The PDK used here is IHP SG13G2 with a modified .lib file: the timing, capacitance and power values were changed, while the .lef, .gds and wire RC files are unchanged. All results below are for the modified .lib, and differ from what the original PDK gives.

### src/rtl/mod503_pkg.sv
// mod503_pkg: shared constants, types and helpers for the mod-503 chunk residue engine.
// Rev 1.0
`default_nettype none

package mod503_pkg;

  localparam int MOD     = 503;
  localparam int RES_W   = 9;
  localparam int CHUNK_W = 6;

  typedef logic [RES_W-1:0]   res_t;
  typedef logic [CHUNK_W-1:0] chunk_t;

  typedef enum logic [1:0] {
    IDLE = 2'd0,
    RUN  = 2'd1,
    DONE = 2'd2
  } state_t;

  // Both operands are below MOD, so one conditional subtract brings the sum back in range.
  function automatic res_t mod_add(input res_t a, input res_t b);
    logic [RES_W:0] s;
    s = {1'b0, a} + {1'b0, b};
    if (s >= (RES_W+1)'(MOD)) s = s - (RES_W+1)'(MOD);
    return s[RES_W-1:0];
  endfunction

  function automatic int weight_of(input int k);
    int r;
    r = 1;
    for (int j = 0; j < k; j++) r = (r * (1 << CHUNK_W)) % MOD;
    return r;
  endfunction

endpackage

`default_nettype wire

### src/rtl/mod503_weight_lut.sv
// mod503_weight_lut: combinational (chunk * 2^(6k)) mod 503 for chunk position k.
// Rev 1.0
`default_nettype none

module mod503_weight_lut
  import mod503_pkg::*;
#(
  parameter int NCHUNK = 10,
  parameter int K_W    = 4
) (
  input  chunk_t         i_chunk,
  input  logic [K_W-1:0] i_k,
  output res_t           o_weight
);

  res_t w_table [NCHUNK];

  for (genvar g = 0; g < NCHUNK; g++) begin : g_pos
    localparam int c_WEIGHT = weight_of(g);
    logic [CHUNK_W+RES_W-1:0] w_prod;
    assign w_prod     = (CHUNK_W+RES_W)'(i_chunk) * (CHUNK_W+RES_W)'(c_WEIGHT);
    assign w_table[g] = res_t'(w_prod % (CHUNK_W+RES_W)'(MOD));
  end

  always_comb begin
    o_weight = '0;
    for (int j = 0; j < NCHUNK; j++) begin
      if (i_k == K_W'(j)) o_weight = w_table[j];
    end
  end

endmodule

`default_nettype wire

### src/rtl/mod503_chunk_reduce_seq.sv
// mod503_chunk_reduce_seq: reduces an OP_W-bit operand mod 503, one 6-bit chunk per cycle.
// Optional MOD503_ZERO_SKIP_EN ends the walk early once the remaining operand is zero. Rev 1.0
`default_nettype none

module mod503_chunk_reduce_seq
  import mod503_pkg::*;
#(
  parameter int OP_W = 60
) (
  input  logic            clk,
  input  logic            rst_n,
  input  logic            in_valid,
  output logic            in_ready,
  input  logic [OP_W-1:0] in_data,
  output logic            out_valid,
  input  logic            out_ready,
  output logic [RES_W-1:0] out_res,
  output logic            busy
);

  localparam int NCHUNK = OP_W / CHUNK_W;
  localparam int K_W    = (NCHUNK > 1) ? $clog2(NCHUNK) : 1;

  state_t          r_state;
  logic [OP_W-1:0] r_shreg;
  logic [K_W-1:0]  r_k;
  res_t            r_acc;
  res_t            r_out_res;
  logic            r_in_ready;
  logic            r_out_valid;
  logic            r_busy;

  res_t            w_weight;
  res_t            w_acc_next;
  logic            w_last;

  mod503_weight_lut #(
    .NCHUNK (NCHUNK),
    .K_W    (K_W)
  ) u_lut (
    .i_chunk  (r_shreg[CHUNK_W-1:0]),
    .i_k      (r_k),
    .o_weight (w_weight)
  );

  assign w_acc_next = mod_add(r_acc, w_weight);

`ifdef MOD503_ZERO_SKIP_EN
  logic w_zero;
  assign w_zero = (r_shreg == '0);
  assign w_last = (r_k == K_W'(NCHUNK-1)) || ((r_shreg >> CHUNK_W) == '0);
`else
  assign w_last = (r_k == K_W'(NCHUNK-1));
`endif

  always_ff @(posedge clk or negedge rst_n) begin
    if (!rst_n) begin
      r_state     <= IDLE;
      r_shreg     <= '0;
      r_k         <= '0;
      r_acc       <= '0;
      r_out_res   <= '0;
      r_in_ready  <= 1'b1;
      r_out_valid <= 1'b0;
      r_busy      <= 1'b0;
    end else begin
      case (r_state)
        IDLE: begin
          if (in_valid && r_in_ready) begin
            r_shreg    <= in_data;
            r_acc      <= '0;
            r_k        <= '0;
            r_state    <= RUN;
            r_in_ready <= 1'b0;
            r_busy     <= 1'b1;
          end
        end
        RUN: begin
`ifdef MOD503_ZERO_SKIP_EN
          if (w_zero) begin
            r_state     <= DONE;
            r_out_res   <= r_acc;
            r_out_valid <= 1'b1;
          end else
`endif
          begin
            r_acc   <= w_acc_next;
            r_shreg <= r_shreg >> CHUNK_W;
            r_k     <= r_k + 1'b1;
            // Result is latched separately so it survives the next operand's acc clear.
            if (w_last) begin
              r_state     <= DONE;
              r_out_res   <= w_acc_next;
              r_out_valid <= 1'b1;
            end
          end
        end
        DONE: begin
          if (out_ready) begin
            r_state     <= IDLE;
            r_out_valid <= 1'b0;
            r_in_ready  <= 1'b1;
            r_busy      <= 1'b0;
          end
        end
        default: begin
          r_state     <= IDLE;
          r_in_ready  <= 1'b1;
          r_out_valid <= 1'b0;
          r_busy      <= 1'b0;
        end
      endcase
    end
  end

  assign in_ready  = r_in_ready;
  assign out_valid = r_out_valid;
  assign out_res   = r_out_res;
  assign busy      = r_busy;

endmodule

`default_nettype wire

### config.mk
export PLATFORM = ihp-sg13g2
export DESIGN_NAME = mod503_chunk_reduce_seq
export DESIGN_NICKNAME = d
export VERILOG_FILES = /design/src/rtl/mod503_pkg.sv /design/src/rtl/mod503_weight_lut.sv /design/src/rtl/mod503_chunk_reduce_seq.sv
export SDC_FILE = /design/constraint.sdc
export NUM_CORES = 1
export LEC_CHECK = 0
export BUFFER_PORTS_ARGS = -buffer_cell sg13g2_buf_2
export CAP_MARGIN = 30
export CORE_ASPECT_RATIO = 0.5
export CORE_MARGIN = 20
export CORE_UTILIZATION = 40
export CTS_CLUSTER_SIZE = 6
export DETAILED_ROUTE_END_ITERATION = 12
export LIB_FILES = /design/modified/sg13g2_stdcell_typ_1p20V_25C.lib
export PLACE_DENSITY = 0.54
export SYNTH_ARGS = -nofsm -noshare
export SYNTH_HDL_FRONTEND = slang
export SYNTH_SLANG_ARGS = --single-unit
### constraint.sdc
create_clock -name clk -period 5.59 [get_ports clk]
set_input_delay 0.559 -clock clk [delete_from_list [all_inputs] [get_ports clk]]
set_output_delay 0.559 -clock clk [all_outputs]
set_load 0.01 [all_outputs]
### ihp-sg13g2_excerpts/config.mk
# Excerpt of ihp-sg13g2/config.mk
# The design's config.mk overrides what is set with ?=.
export DONT_USE_CELLS += \
sg13g2_lgcp_1 \
sg13g2_sighold \
sg13g2_slgcp_1 \
sg13g2_dfrbp_2
export MIN_ROUTING_LAYER    ?= Metal2
export MAX_ROUTING_LAYER    ?= Metal5
### ihp-sg13g2_excerpts/tech.lef
# Excerpt of ihp-sg13g2/lef/sg13g2_tech.lef
LAYER Metal1
  TYPE ROUTING ;
  DIRECTION HORIZONTAL ;
  PITCH 0.42 ;
  WIDTH 0.16 ;
END Metal1
LAYER Metal2
  TYPE ROUTING ;
  DIRECTION VERTICAL ;
  PITCH 0.48 ;
  WIDTH 0.20 ;
END Metal2
LAYER Metal3
  TYPE ROUTING ;
  DIRECTION HORIZONTAL ;
  PITCH 0.42 ;
  WIDTH 0.20 ;
END Metal3
LAYER Metal4
  TYPE ROUTING ;
  DIRECTION VERTICAL ;
  PITCH 0.48 ;
  WIDTH 0.20 ;
END Metal4
LAYER Metal5
  TYPE ROUTING ;
  DIRECTION HORIZONTAL ;
  PITCH 0.42 ;
  WIDTH 0.20 ;
END Metal5
# Excerpt of ihp-sg13g2/lef/sg13g2_stdcell.lef
SITE CoreSite
  CLASS CORE ;
  SIZE 0.48 BY 3.78 ;
END CoreSite
### ihp-sg13g2_excerpts/setRC.tcl
# Excerpt of ihp-sg13g2/setRC.tcl
# kohm/um and pF/um, for estimates until the routed wires are extracted.
set_layer_rc -layer Metal2 -resistance 2.53519E-03 -capacitance 1.69121E-04
set_layer_rc -layer Metal3 -resistance 1.54329E-03 -capacitance 1.82832E-04
set_layer_rc -layer Metal4 -resistance 6.31424E-04 -capacitance 1.66454E-04
set_layer_rc -layer Metal5 -resistance 6.84051E-04 -capacitance 8.57431E-05
set_wire_rc -signal -resistance 2.07259E-03 -capacitance 1.73072E-04
set_wire_rc -clock -resistance 2.48603E-03 -capacitance 1.44812E-04
### ihp-sg13g2_excerpts/modified/cells.lib
/* modified .lib: these are not the original PDK's values */
/* Excerpt of the modified library that the flow read. Cells: for some kinds of gate, the type with
   the most total area after synthesis. It also covers part of the worst setup path after synthesis.
   Some of that path's arcs have their delay table, with only the index points near the path's slews
   and loads. Where several tables fit an arc's edges, the slowest sets its delay; tables that set
   no delay on this path are left out. The other tables are samples, cut to their first index
   points. Everything else is left out. */
/* /design/modified/sg13g2_stdcell_typ_1p20V_25C.lib (modified) */
library (sg13g2_stdcell_typ_1p20V_25C) {
  delay_model : table_lookup;
  capacitive_load_unit (1,pf);
  leakage_power_unit : "1pW";
  time_unit : "1ns";
  voltage_unit : "1V";
  nom_voltage : 1.2;
  power_lut_template (POWER_7x7ds1) {
    variable_1 : input_transition_time;
    variable_2 : total_output_net_capacitance;
  }
  lu_table_template (TIMING_DELAY_7x7ds1) {
    variable_1 : input_net_transition;
    variable_2 : total_output_net_capacitance;
  }
  power_lut_template (passive_POWER_7x1ds1) {
    variable_1 : input_transition_time;
  }
  cell (sg13g2_a21oi_1) {
    area : 9.072;
    cell_leakage_power : 203.769;
    pin (Y) {
      direction : "output";
      function : "!((A1*A2)+B1)";
      internal_power () {
        related_pin : "B1";
        rise_power (POWER_7x7ds1) {
          index_1 ("0.0186, 0.0966, 0.174");
          index_2 ("0.001, 0.0234");
          values ( \
            "0.00130082, 0.00156036", \
            "0.00126634, 0.00141601", \
            "0.00135567, 0.0013716" \
          );
        }
      }
    }
    pin (A1) {
      direction : "input";
      capacitance : 0.00394824;
    }
    pin (A2) {
      direction : "input";
      capacitance : 0.00399483;
    }
    pin (B1) {
      direction : "input";
      capacitance : 0.00377056;
    }
  }
  cell (sg13g2_a22oi_1) {
    area : 10.8486;
    pin (Y) {
      direction : "output";
      function : "!((A1*A2)+(B1*B2))";
      timing () {
        related_pin : "B2";
        timing_sense : negative_unate;
        timing_type : combinational;
        when : "(A1 * !A2)";
        cell_fall (TIMING_DELAY_7x7ds1) {
          index_1 ("0.0186, 0.0966, 0.174");
          index_2 ("0.001, 0.0234");
          values ( \
            "0.0266441, 0.0989512", \
            "0.0460847, 0.131223", \
            "0.0571177, 0.159026" \
          );
        }
      }
    }
    pin (A1) {
      direction : "input";
      capacitance : 0.00406573;
    }
    pin (A2) {
      direction : "input";
      capacitance : 0.00405535;
    }
    pin (B1) {
      direction : "input";
      capacitance : 0.00397961;
    }
    pin (B2) {
      direction : "input";
      capacitance : 0.00395016;
    }
  }
  cell (sg13g2_and2_1) {
    area : 9.072;
    cell_leakage_power : 338.521;
    pin (X) {
      direction : "output";
      function : "(A*B)";
      timing () {
        related_pin : "B";
        timing_sense : positive_unate;
        timing_type : combinational;
        cell_fall (TIMING_DELAY_7x7ds1) {
          index_1 ("0.0186, 0.0966, 0.174");
          index_2 ("0.001, 0.0234");
          values ( \
            "0.0454692, 0.0872941", \
            "0.0720508, 0.114713", \
            "0.0894379, 0.133097" \
          );
        }
      }
    }
    pin (A) {
      direction : "input";
      capacitance : 0.00305107;
    }
    pin (B) {
      direction : "input";
      capacitance : 0.00304334;
    }
  }
  cell (sg13g2_buf_4) {
    area : 14.5152;
    pin (X) {
      direction : "output";
      function : "A";
      timing () {
        related_pin : "A";
        timing_sense : positive_unate;
        timing_type : combinational;
        cell_fall (TIMING_DELAY_7x7ds1) {
          index_1 ("0.0186, 0.0966");
          index_2 ("0.001, 0.0936");
          values ( \
            "0.0624446, 0.126646", \
            "0.0998451, 0.165055" \
          );
        }
      }
    }
    pin (A) {
      direction : "input";
      capacitance : 0.00422045;
    }
  }
  cell (sg13g2_buf_8) {
    area : 23.5872;
    cell_leakage_power : 1870.26;
    pin (X) {
      direction : "output";
      function : "A";
    }
    pin (A) {
      direction : "input";
      capacitance : 0.00976499;
    }
  }
  cell (sg13g2_dfrbpq_1) {
    area : 48.9888;
    cell_leakage_power : 990.401;
    pin (Q) {
      direction : "output";
      function : "IQ";
      timing () {
        related_pin : "CLK";
        timing_sense : non_unate;
        timing_type : rising_edge;
        cell_fall (TIMING_DELAY_7x7ds1) {
          index_1 ("0.0186, 0.0966");
          index_2 ("0.001, 0.0234, 0.039");
          values ( \
            "0.0941138, 0.127562, 0.148676", \
            "0.117055, 0.15058, 0.171778" \
          );
        }
      }
    }
    pin (CLK) {
      direction : "input";
      capacitance : 0.00326822;
      internal_power () {
        rise_power (passive_POWER_7x1ds1) {
          index_1 ("0.0186, 0.0966");
          values ( \
            "0.00927931, 0.00895482" \
          );
        }
      }
    }
    pin (D) {
      direction : "input";
      capacitance : 0.00167515;
    }
    pin (RESET_B) {
      direction : "input";
      capacitance : 0.00600226;
    }
    ff (IQ,IQN) {
      clear : "RESET_B'";
      clocked_on : "CLK";
      next_state : "D";
    }
  }
  cell (sg13g2_inv_1) {
    area : 5.4432;
    cell_leakage_power : 105.845;
    pin (Y) {
      direction : "output";
      function : "!(A)";
      timing () {
        related_pin : "A";
        timing_sense : negative_unate;
        timing_type : combinational;
        cell_rise (TIMING_DELAY_7x7ds1) {
          index_1 ("0.0186, 0.0966, 0.174");
          index_2 ("0.001, 0.0234");
          values ( \
            "0.0156292, 0.0645216", \
            "0.0302734, 0.096808", \
            "0.0375891, 0.122383" \
          );
        }
      }
    }
    pin (A) {
      direction : "input";
      capacitance : 0.0028101;
    }
  }
  cell (sg13g2_mux2_1) {
    area : 18.144;
    cell_leakage_power : 463.117;
    pin (X) {
      direction : "output";
      function : "(!S*A0)+(S*A1)";
      timing () {
        related_pin : "A0";
        timing_sense : positive_unate;
        timing_type : combinational;
        cell_fall (TIMING_DELAY_7x7ds1) {
          index_1 ("0.0186, 0.0966");
          index_2 ("0.001, 0.0234, 0.039");
          values ( \
            "0.0962135, 0.1699, 0.207002", \
            "0.127495, 0.202261, 0.239548" \
          );
        }
      }
    }
    pin (A0) {
      direction : "input";
      capacitance : 0.00247469;
    }
    pin (A1) {
      direction : "input";
      capacitance : 0.0025673;
    }
    pin (S) {
      direction : "input";
      capacitance : 0.00449478;
    }
  }
  cell (sg13g2_nand2_1) {
    area : 7.2576;
    cell_leakage_power : 181.99;
    pin (Y) {
      direction : "output";
      function : "!(A*B)";
    }
    pin (A) {
      direction : "input";
      capacitance : 0.00366513;
    }
    pin (B) {
      direction : "input";
      capacitance : 0.00378221;
    }
  }
  cell (sg13g2_nand4_1) {
    area : 10.8864;
    pin (Y) {
      direction : "output";
      function : "!(A*B*C*D)";
      timing () {
        related_pin : "B";
        timing_sense : negative_unate;
        timing_type : combinational;
        cell_fall (TIMING_DELAY_7x7ds1) {
          index_1 ("0.0186, 0.0966, 0.174");
          index_2 ("0.001, 0.0234");
          values ( \
            "0.0448706, 0.156995", \
            "0.0611758, 0.177172", \
            "0.0727877, 0.196305" \
          );
        }
      }
    }
    pin (A) {
      direction : "input";
      capacitance : 0.00364621;
    }
    pin (B) {
      direction : "input";
      capacitance : 0.00382313;
    }
    pin (C) {
      direction : "input";
      capacitance : 0.00384692;
    }
    pin (D) {
      direction : "input";
      capacitance : 0.00380916;
    }
  }
  cell (sg13g2_nor2_1) {
    area : 7.2576;
    cell_leakage_power : 105.313;
    pin (Y) {
      direction : "output";
      function : "!(A+B)";
    }
    pin (A) {
      direction : "input";
      capacitance : 0.00328393;
    }
    pin (B) {
      direction : "input";
      capacitance : 0.00315258;
    }
  }
  cell (sg13g2_nor4_1) {
    area : 10.8864;
    pin (Y) {
      direction : "output";
      function : "!(A+B+C+D)";
      timing () {
        related_pin : "A";
        timing_sense : negative_unate;
        timing_type : combinational;
        cell_rise (TIMING_DELAY_7x7ds1) {
          index_1 ("0.0186, 0.0966, 0.174");
          index_2 ("0.001, 0.0234");
          values ( \
            "0.0602524, 0.198953", \
            "0.0734037, 0.21251", \
            "0.0821662, 0.222551" \
          );
        }
      }
    }
    pin (A) {
      direction : "input";
      capacitance : 0.00322569;
    }
    pin (B) {
      direction : "input";
      capacitance : 0.00324324;
    }
    pin (C) {
      direction : "input";
      capacitance : 0.00321012;
    }
    pin (D) {
      direction : "input";
      capacitance : 0.0030592;
    }
  }
  cell (sg13g2_o21ai_1) {
    area : 9.072;
    cell_leakage_power : 210.222;
    pin (Y) {
      direction : "output";
      function : "!((A1+A2)*B1)";
      timing () {
        related_pin : "A1";
        timing_sense : negative_unate;
        timing_type : combinational;
        cell_rise (TIMING_DELAY_7x7ds1) {
          index_1 ("0.0186, 0.0966, 0.174");
          index_2 ("0.001, 0.0234, 0.039");
          values ( \
            "0.0481259, 0.161011, 0.238308", \
            "0.0686508, 0.184343, 0.261844", \
            "0.0819965, 0.204311, 0.282095" \
          );
        }
      }
      internal_power () {
        related_pin : "B1";
        rise_power (POWER_7x7ds1) {
          index_1 ("0.0186, 0.0966, 0.174");
          index_2 ("0.001, 0.0234, 0.039");
          values ( \
            "0.00122556, 0.00159721, 0.00159169", \
            "0.00111457, 0.0014264, 0.00145461", \
            "0.00122187, 0.00132172, 0.0014204" \
          );
        }
      }
    }
    pin (A1) {
      direction : "input";
      capacitance : 0.00370871;
    }
    pin (A2) {
      direction : "input";
      capacitance : 0.00367466;
    }
    pin (B1) {
      direction : "input";
      capacitance : 0.00353059;
    }
  }
  cell (sg13g2_or2_1) {
    area : 9.072;
    cell_leakage_power : 311.365;
    pin (X) {
      direction : "output";
      function : "(A+B)";
    }
    pin (A) {
      direction : "input";
      capacitance : 0.00303656;
    }
    pin (B) {
      direction : "input";
      capacitance : 0.00282546;
    }
  }
  cell (sg13g2_or4_1) {
    area : 14.5152;
    pin (X) {
      direction : "output";
      function : "(A+B+C+D)";
      timing () {
        related_pin : "A";
        timing_sense : positive_unate;
        timing_type : combinational;
        cell_fall (TIMING_DELAY_7x7ds1) {
          index_1 ("0.0186, 0.0966, 0.174");
          index_2 ("0.001, 0.0234");
          values ( \
            "0.169556, 0.248696", \
            "0.193384, 0.272505", \
            "0.210573, 0.290264" \
          );
        }
      }
    }
    pin (A) {
      direction : "input";
      capacitance : 0.00318306;
    }
    pin (B) {
      direction : "input";
      capacitance : 0.00307149;
    }
    pin (C) {
      direction : "input";
      capacitance : 0.0030312;
    }
    pin (D) {
      direction : "input";
      capacitance : 0.00293022;
    }
  }
  cell (sg13g2_xnor2_1) {
    area : 14.5152;
    cell_leakage_power : 329.156;
    pin (Y) {
      direction : "output";
      function : "!(A^B)";
      timing () {
        related_pin : "A";
        timing_sense : non_unate;
        timing_type : combinational;
        cell_rise (TIMING_DELAY_7x7ds1) {
          index_1 ("0.0186, 0.0966, 0.174");
          index_2 ("0.001, 0.0234, 0.039");
          values ( \
            "0.041341, 0.141675, 0.210024", \
            "0.0622727, 0.166123, 0.234748", \
            "0.0752759, 0.187239, 0.256457" \
          );
        }
      }
    }
    pin (A) {
      direction : "input";
      capacitance : 0.00500339;
    }
    pin (B) {
      direction : "input";
      capacitance : 0.0045286;
    }
  }
}
# results with the modified .lib
After elaboration in Yosys (flattened, before gate mapping)
Index checks and enable logic that the tools add are counted.

word-level totals
  flip-flop bits (word level) = 87
  bits of input ports = 64
  output and inout port bits = 12
  word-level logic and storage cells = 84

operators by class
  $add $sub $neg = 3
  multiply operators = 8
  div/mod/pow operators = 10
  $lt $le $gt $ge = 1
  equality and inequality tests = 14
  multiplexer cells = 29
  bitwise logic cells = 2
  reduce and logical (&&, ||, !) cells = 9

operators by type and width
  kind                     number
  $pmux W60 S2             1
  $mux W9                  12
  $mux W60                 1
  $mod A13 B9 Y15 const B  3
  $mod A15 B9 Y15 const B  3
  $mul A6 B7 Y13 const B   3
  $mul A6 B9 Y15 const B   2
  $mul A6 B4 Y10 const B   2
  $pmux W9 S2              1
  $eq A4 B3 Y1 const B     4
  $mod A11 B9 Y15 const B  1
  $mod A12 B9 Y15 const B  1
  $mod A14 B9 Y15 const B  1
  $mod A6 B9 Y15 const B   1
  $mul A6 B8 Y14 const B   1
  $add A9 B9 Y10           1
  $ge A10 B9 Y1 const B    1
  $pmux W1 S3              3
  $reduce_and A3 Y1        3
  $sub A9 B9 Y9 const B    1
  $eq A4 B2 Y1 const B     2
  $eq A4 B4 Y1 const B     2
  $pmux W4 S2              1
  $mux W2                  3
  14 further kinds         22

Longest topological paths before layout
  depth after elaboration = 15
  depth in mapped cells = 25
  mapped depth without buffers = 18

Modules after synthesis
A second synthesis with hierarchy kept.

unflattened totals
  cells, all modules = 1684
  area, all modules = 20009.7 um^2

modules (own cells, without submodules)
  module                   instances  cells an instance  area each (um^2)  sequential area each (um^2)
  mod503_weight_lut        1          1114               11079.7           0.0
  mod503_chunk_reduce_seq  1          570                8930.0            4262.0

Worst setup path before layout
Ideal clock, no wire load.

  path kind = flip-flop to flip-flop
  start = register r_shreg[2]
  end = register r_out_res[7], in the netlist out_res[7]
  arrival time = 2.308 ns
  path slack = 3.206 ns
  cell stages (with the launch flop) = 24
  path buffers = 5
  period minus slack after synthesis = 2.384 ns
  path through = dfrbpq_1 > buf_16 > buf_16 > and2_1 > buf_4 > mux2_1 > a221oi_1 > a21oi_1 > or4_1 > nor2_2 > or3_1 > nand4_1 > a221oi_1 > buf_4 > mux2_2 > a221oi_1 > or2_1 > a22oi_1 > or3_1 > buf_8 > and2_1 > a221oi_1 > nor3_1 > nor4_1

on the way
  longest elaborated chain between the ends = 14

RTL lines
  what                                                                     RTL line                       source
  start: declaration                                                       mod503_chunk_reduce_seq.sv:25  logic [OP_W-1:0] r_shreg;
  start signal: assignment                                                 mod503_chunk_reduce_seq.sv:70  r_shreg <= in_data;
  start signal: assignment                                                 mod503_chunk_reduce_seq.sv:88  r_shreg <= r_shreg >> CHUNK_W;
  parallel branches: the longest is 10 deep, another holds $mul A6 B9 Y15  n/a
  $mux W9 *                                                                mod503_weight_lut.sv:28        if (i_k == K_W'(j)) o_weight = w_table[j];
  $add A9 B9 Y10 *                                                         mod503_pkg.sv:23               s = {1'b0, a} + {1'b0, b};
  $sub A9 B9 Y9 / $ge A10 B9 Y1 (equally long branches)                    mod503_pkg.sv:24               if (s >= (RES_W+1)'(MOD)) s = s - (RES_W+1)'(MOD);
  $mux W9 *                                                                mod503_pkg.sv:24
  end signal: assignment                                                   mod503_chunk_reduce_seq.sv:93  r_out_res <= w_acc_next;
  end: declaration                                                         mod503_chunk_reduce_seq.sv:28  res_t r_out_res;

Every way passes the cells marked *.
A chain may end at the register's enable or synchronous reset.

Worst setup path in the final report
  start = register r_shreg[1]
  end = register r_out_res[7], in the netlist out_res[7]

The elaborated chain is that of the path after synthesis.

The excerpt's cells in the synthesized netlist
instances and area
  cell type         number  area (um^2)
  dfrbpq_1          87      4262.0
  o21ai_1           250     2268.0
  a21oi_1           204     1850.7
  nand2_1           181     1313.6
  buf_8             50      1179.4
  buf_4             63      914.5
  a22oi_1           71      770.3
  nor2_1            101     733.0
  and2_1            76      689.5
  mux2_1            28      508.0
  xnor2_1           24      348.4
  or2_1             27      244.9
  nand4_1           21      228.6
  nor4_1            18      196.0
  inv_1             27      147.0
  or4_1             5       72.6
  other types (25)  512     6012.9
  total             1745    21739.3

Slew, load and delay along the worst setup path after synthesis
Ideal clock, no wire load.

launch
  path kind = flip-flop to flip-flop
  clock arrival at the launching flip-flop = 0.0000 ns

arcs
  cell type  timing arc  edges       input transition (ns)  output load (pF)  cell delay (ns)  output arrival (ns)
  dfrbpq_1   CLK->Q      rise->fall  0.0000                 0.0191            0.1157           0.1157
  buf_16     A->X        fall->fall  0.0405                 0.0532            0.0829           0.1985
  buf_16     A->X        fall->fall  0.0266                 0.0402            0.0739           0.2724
  and2_1     B->X        fall->fall  0.0237                 0.0040            0.0529           0.3253
  buf_4      A->X        fall->fall  0.0180                 0.0216            0.0765           0.4018
  mux2_1     A0->X       fall->fall  0.0314                 0.0038            0.1107           0.5125
  a221oi_1   B1->Y       fall->rise  0.0376                 0.0041            0.0996           0.6122
  a21oi_1    A2->Y       rise->fall  0.0933                 0.0032            0.0626           0.6747
  or4_1      A->X        fall->fall  0.0362                 0.0132            0.2180           0.8928
  nor2_2     A->Y        fall->rise  0.0679                 0.0152            0.0517           0.9445
  or3_1      B->X        rise->rise  0.0481                 0.0040            0.0778           1.0222
  nand4_1    B->Y        rise->fall  0.0283                 0.0102            0.0932           1.1154
  a221oi_1   A2->Y       fall->rise  0.0934                 0.0044            0.1372           1.2526
  buf_4      A->X        rise->rise  0.0965                 0.0285            0.1353           1.3879
  mux2_2     S->X        rise->fall  0.0478                 0.0076            0.1820           1.5700
  a221oi_1   B1->Y       fall->rise  0.0435                 0.0029            0.0931           1.6631
  or2_1      B->X        rise->rise  0.0827                 0.0040            0.0812           1.7443
  a22oi_1    B2->Y       rise->fall  0.0266                 0.0156            0.0766           1.8209
  or3_1      C->X        fall->fall  0.0908                 0.0096            0.1530           1.9739
  buf_8      A->X        fall->fall  0.0494                 0.0245            0.0861           2.0600
  and2_1     B->X        fall->fall  0.0258                 0.0078            0.0606           2.1206
  a221oi_1   B1->Y       fall->rise  0.0269                 0.0032            0.0912           2.2118
  nor3_1     B->Y        rise->fall  0.0855                 0.0033            0.0302           2.2420
  nor4_1     A->Y        fall->rise  0.0271                 0.0017            0.0658           2.3078

at the end point
  arrival time = 2.3078 ns
  data required time = 5.5137 ns
  path slack = 3.2059 ns

# results with the modified .lib
==> summary.md <==
| Metric | Value |
|---|---|
| HP Start | `out_res[1]` |
| Clock transition at path regs | `30 ps` |
| Period utilization | `67.9%` |
| R2R depth | `23` |
| Port Buf Inserts | `75` |
| Final slew viol count | `0` |
| Share of cells above drive strength 1 | `7.23%` |
| Most numerous cell in the Yosys netlist | `o21ai_1` |
| Pins over their fanout limit | `1` |
| Reg2reg start | `r_shreg[1]` |
| Critical path fanouts, max | `8` |
| Die height | `205 microns` |
| Final Wtd Congestion | `0.682` |
| Setup crit start | `r_shreg[1]` |
| Post-synth top cells | `250 x o21ai_1, 204 x a21oi_1, 181 x nand2_1` |
| Status | `finished with violations` |
| Yosys reg bits | `87` |
| CTS tree | `done` |
| Clock sinks | `87` |
| CTS H-tree depth | `4` |
| First-pass GRT wire length | `104 mm` |
| Netlist cell types | `41` |
| Worst slew pin tran | `401 ps` |
| # resized after CTS | `0` |
| Synthesized area | `0.0217 sq mm` |
| Worst Path Required | `5730 ps` |
| Synth Net Count | `1809` |
| Reg2reg end | `out_res[7]` |
| Routed vias/inst | `7.99` |
| Failing checks | `fanout limit` |
| Ant. Diodes | `0` |
| Metal2 wire length | `27.1 mm` |
| Largest cells by area after synthesis | `dfrbpq_1 20%, o21ai_1 10%, a21oi_1 8.5%, nand2_1 6.0%, a221oi_1 5.7%` |
| Gate Count Post-Synth | `1745` |
| Synth warn | `1` |
| Initial DRC Count | `1957` |
| Synth top area share | `19.6%` |
| DR WL Metal4 | `10.6 mm` |
| DRC | `0` |
| Die area | `0.0757 sq mm` |
| Number of global-route vias before repair | `13719` |
| Sequential element share of the synthesized area | `19.6%` |
| Core ar. | `0.0523 sq mm` |
| Root buffer cell | `buf_16` |
| Worst Hold End | `out_res[1]` |
| Syn-to-layout area delta | `-2.62%` |
| Initial antenna violation count | `0` |
| Ys flop type | `dfrbpq_1` |
| Initial Utilization | `41.6%` |
| WL final | `71.9 mm` |
| Number of max-cap violations | `0` |
| Drt wl/cell | `39.4 microns` |
| Metal3 wire len | `32.1 mm` |
| CP Class | `flip-flop to flip-flop` |
| Final min period | `3800 ps` |
| RSZ-0062 raised after global routing | `false` |
| Total gr overflow | `0` |
| Largest net degree at the start of global routing | `17` |
| Vias | `14584` |
| Syn avg cell area | `12.5 sq um` |
| Drt pass-1 iters | `5` |
| Width of the die | `370 microns` |
| DP Wirelength | `57.2 mm` |
| Cell row count | `42` |
| Postcts setup bufs | `0` |
| Clock insertion delay at the later pin of the skew report | `230 ps` |
| # Taps | `0` |
| Worst reg-to-reg setup slack | `1790 ps` |
| Hold Path Class | `flip-flop to flip-flop` |
| Hold Path Depth | `2` |
| Deepest clock path buffer count | `2` |
| Net count, final | `1882` |
| Boundary Pins | `76` |
| Routed Antenna Nets | `0` |
| CP Data Arrival Time | `3940 ps` |
| Post-cts hold buffer count | `0` |
| Slew headroom | `84.0%` |
| Final setup TNS | `0 ps` |
| Post-Route Skew | `6.26 ps` |
| Global Route Usage Sum | `12.0%` |
| Critical Path Sink Type | `flip-flop` |
| Max Clock Freq | `263 MHz` |
| Synth area leader | `dfrbpq_1` |
| Final Hold Fails | `0` |
| Setup crit start kind | `flip-flop` |
| CTS Buf Count | `17` |
| Setup violators final | `0` |
[cell type report]
| cell class | instances | area (sq um) |
|---|---|---|
| clock buffers | 26 | 853 |
| flip-flops and latches | 87 | 4260 |
| repair buffers | 303 | 2340 |
| inverters | 31 | 183 |
| multi-input cells | 1378 | 13500 |
| fillers | 3466 | 31100 |
[how the worst max path moves through the flow]
stage	endpoint	cells after the start	slack (ps)
after floorplan	out_res[7]	23	3210
after global placement	r_acc[3]	23	1950
after detailed placement	out_res[7]	23	1920
after CTS	out_res[7]	23	1890
after global routing	out_res[7]	24	1570
final	out_res[7]	23	1790
[logic make-up after synthesis]
group | synth area share (%)
AO/OA/AOI/OAI | 30.4
AND/OR/NAND/NOR | 27.2
buffers and inverters | 18.1
XOR/XNOR | 2.07
flip-flops | 19.6
multiplexers | 2.60
[flip-flops by register name, summed over array words and instances (netlist names)]
signal	count
in_ready	1
r_acc	9
r_state	2
out_res	9
r_shreg	60
r_k	4
busy	1
out_valid	1
[metal layers]
metal	share of wire, %	vias to the layer above	global-route usage [%]
Metal3	45	1340	19.8
Metal1	-	6405	-
Metal5	2.9	-	0.438
Metal4	15	199	2.36
Metal2	38	6640	26.2
[stage by stage]
stage	instances	hold slack [ps]	setup slack, ps	utilization [%]	instance area (sq um)
5_1_grt	1825	182	1570	40.5	21200
3_5_place_dp	1799	170	1920	38.9	20300
4_1_cts	1825	175	1890	40.5	21200
6_report	1825	173	1790	40.5	21200
3_3_place_gp	1799	168	1950	38.9	20300
2_1_floorplan	1745	162	3210	-	21700
[cell usage in the layout (no fill, tap or decap), types with 3 or more instances in the layout]
cell and n:
or2_1 27, nand2b_1 37, and3_1 16, nand2_1 181, a22oi_1 71, buf_1 228, mux2_1 28, a221oi_1 85
dfrbpq_1 87, a21oi_1 204, xor2_1 7, inv_1 27, or4_1 5, o21ai_1 250, nand4_1 21, buf_2 84
or3_1 8, nand3b_1 12, nor2_1 101, nor4_2 3, nor3_1 42, nand3_1 60, buf_16 17, a21o_1 37
nor4_1 18, nand2_2 7, and4_1 4, and2_1 76, nor2_2 8, xnor2_1 24, nor2b_1 36, nor3_2 3
[critical path: stages (launching register included)]
cell and delay [ps]:
dfrbpq_1 140, buf_1 220, buf_1 180, buf_1 210, buf_1 220, buf_1 200, buf_1 220, nor2_1 70
a221oi_1 70, mux2_1 120, a221oi_1 140, or4_1 280, nand3_1 50, nand4_1 120, a221oi_1 360, mux2_2 270
a221oi_1 110, or2_1 90, a22oi_1 90, or3_1 230, and2_1 90, a221oi_1 100, nor3_1 30, nor4_1 90
Power is left out: the tool's default activity adds up to more than one toggle a clock period on the data nets, which glitch-free logic cannot reach.
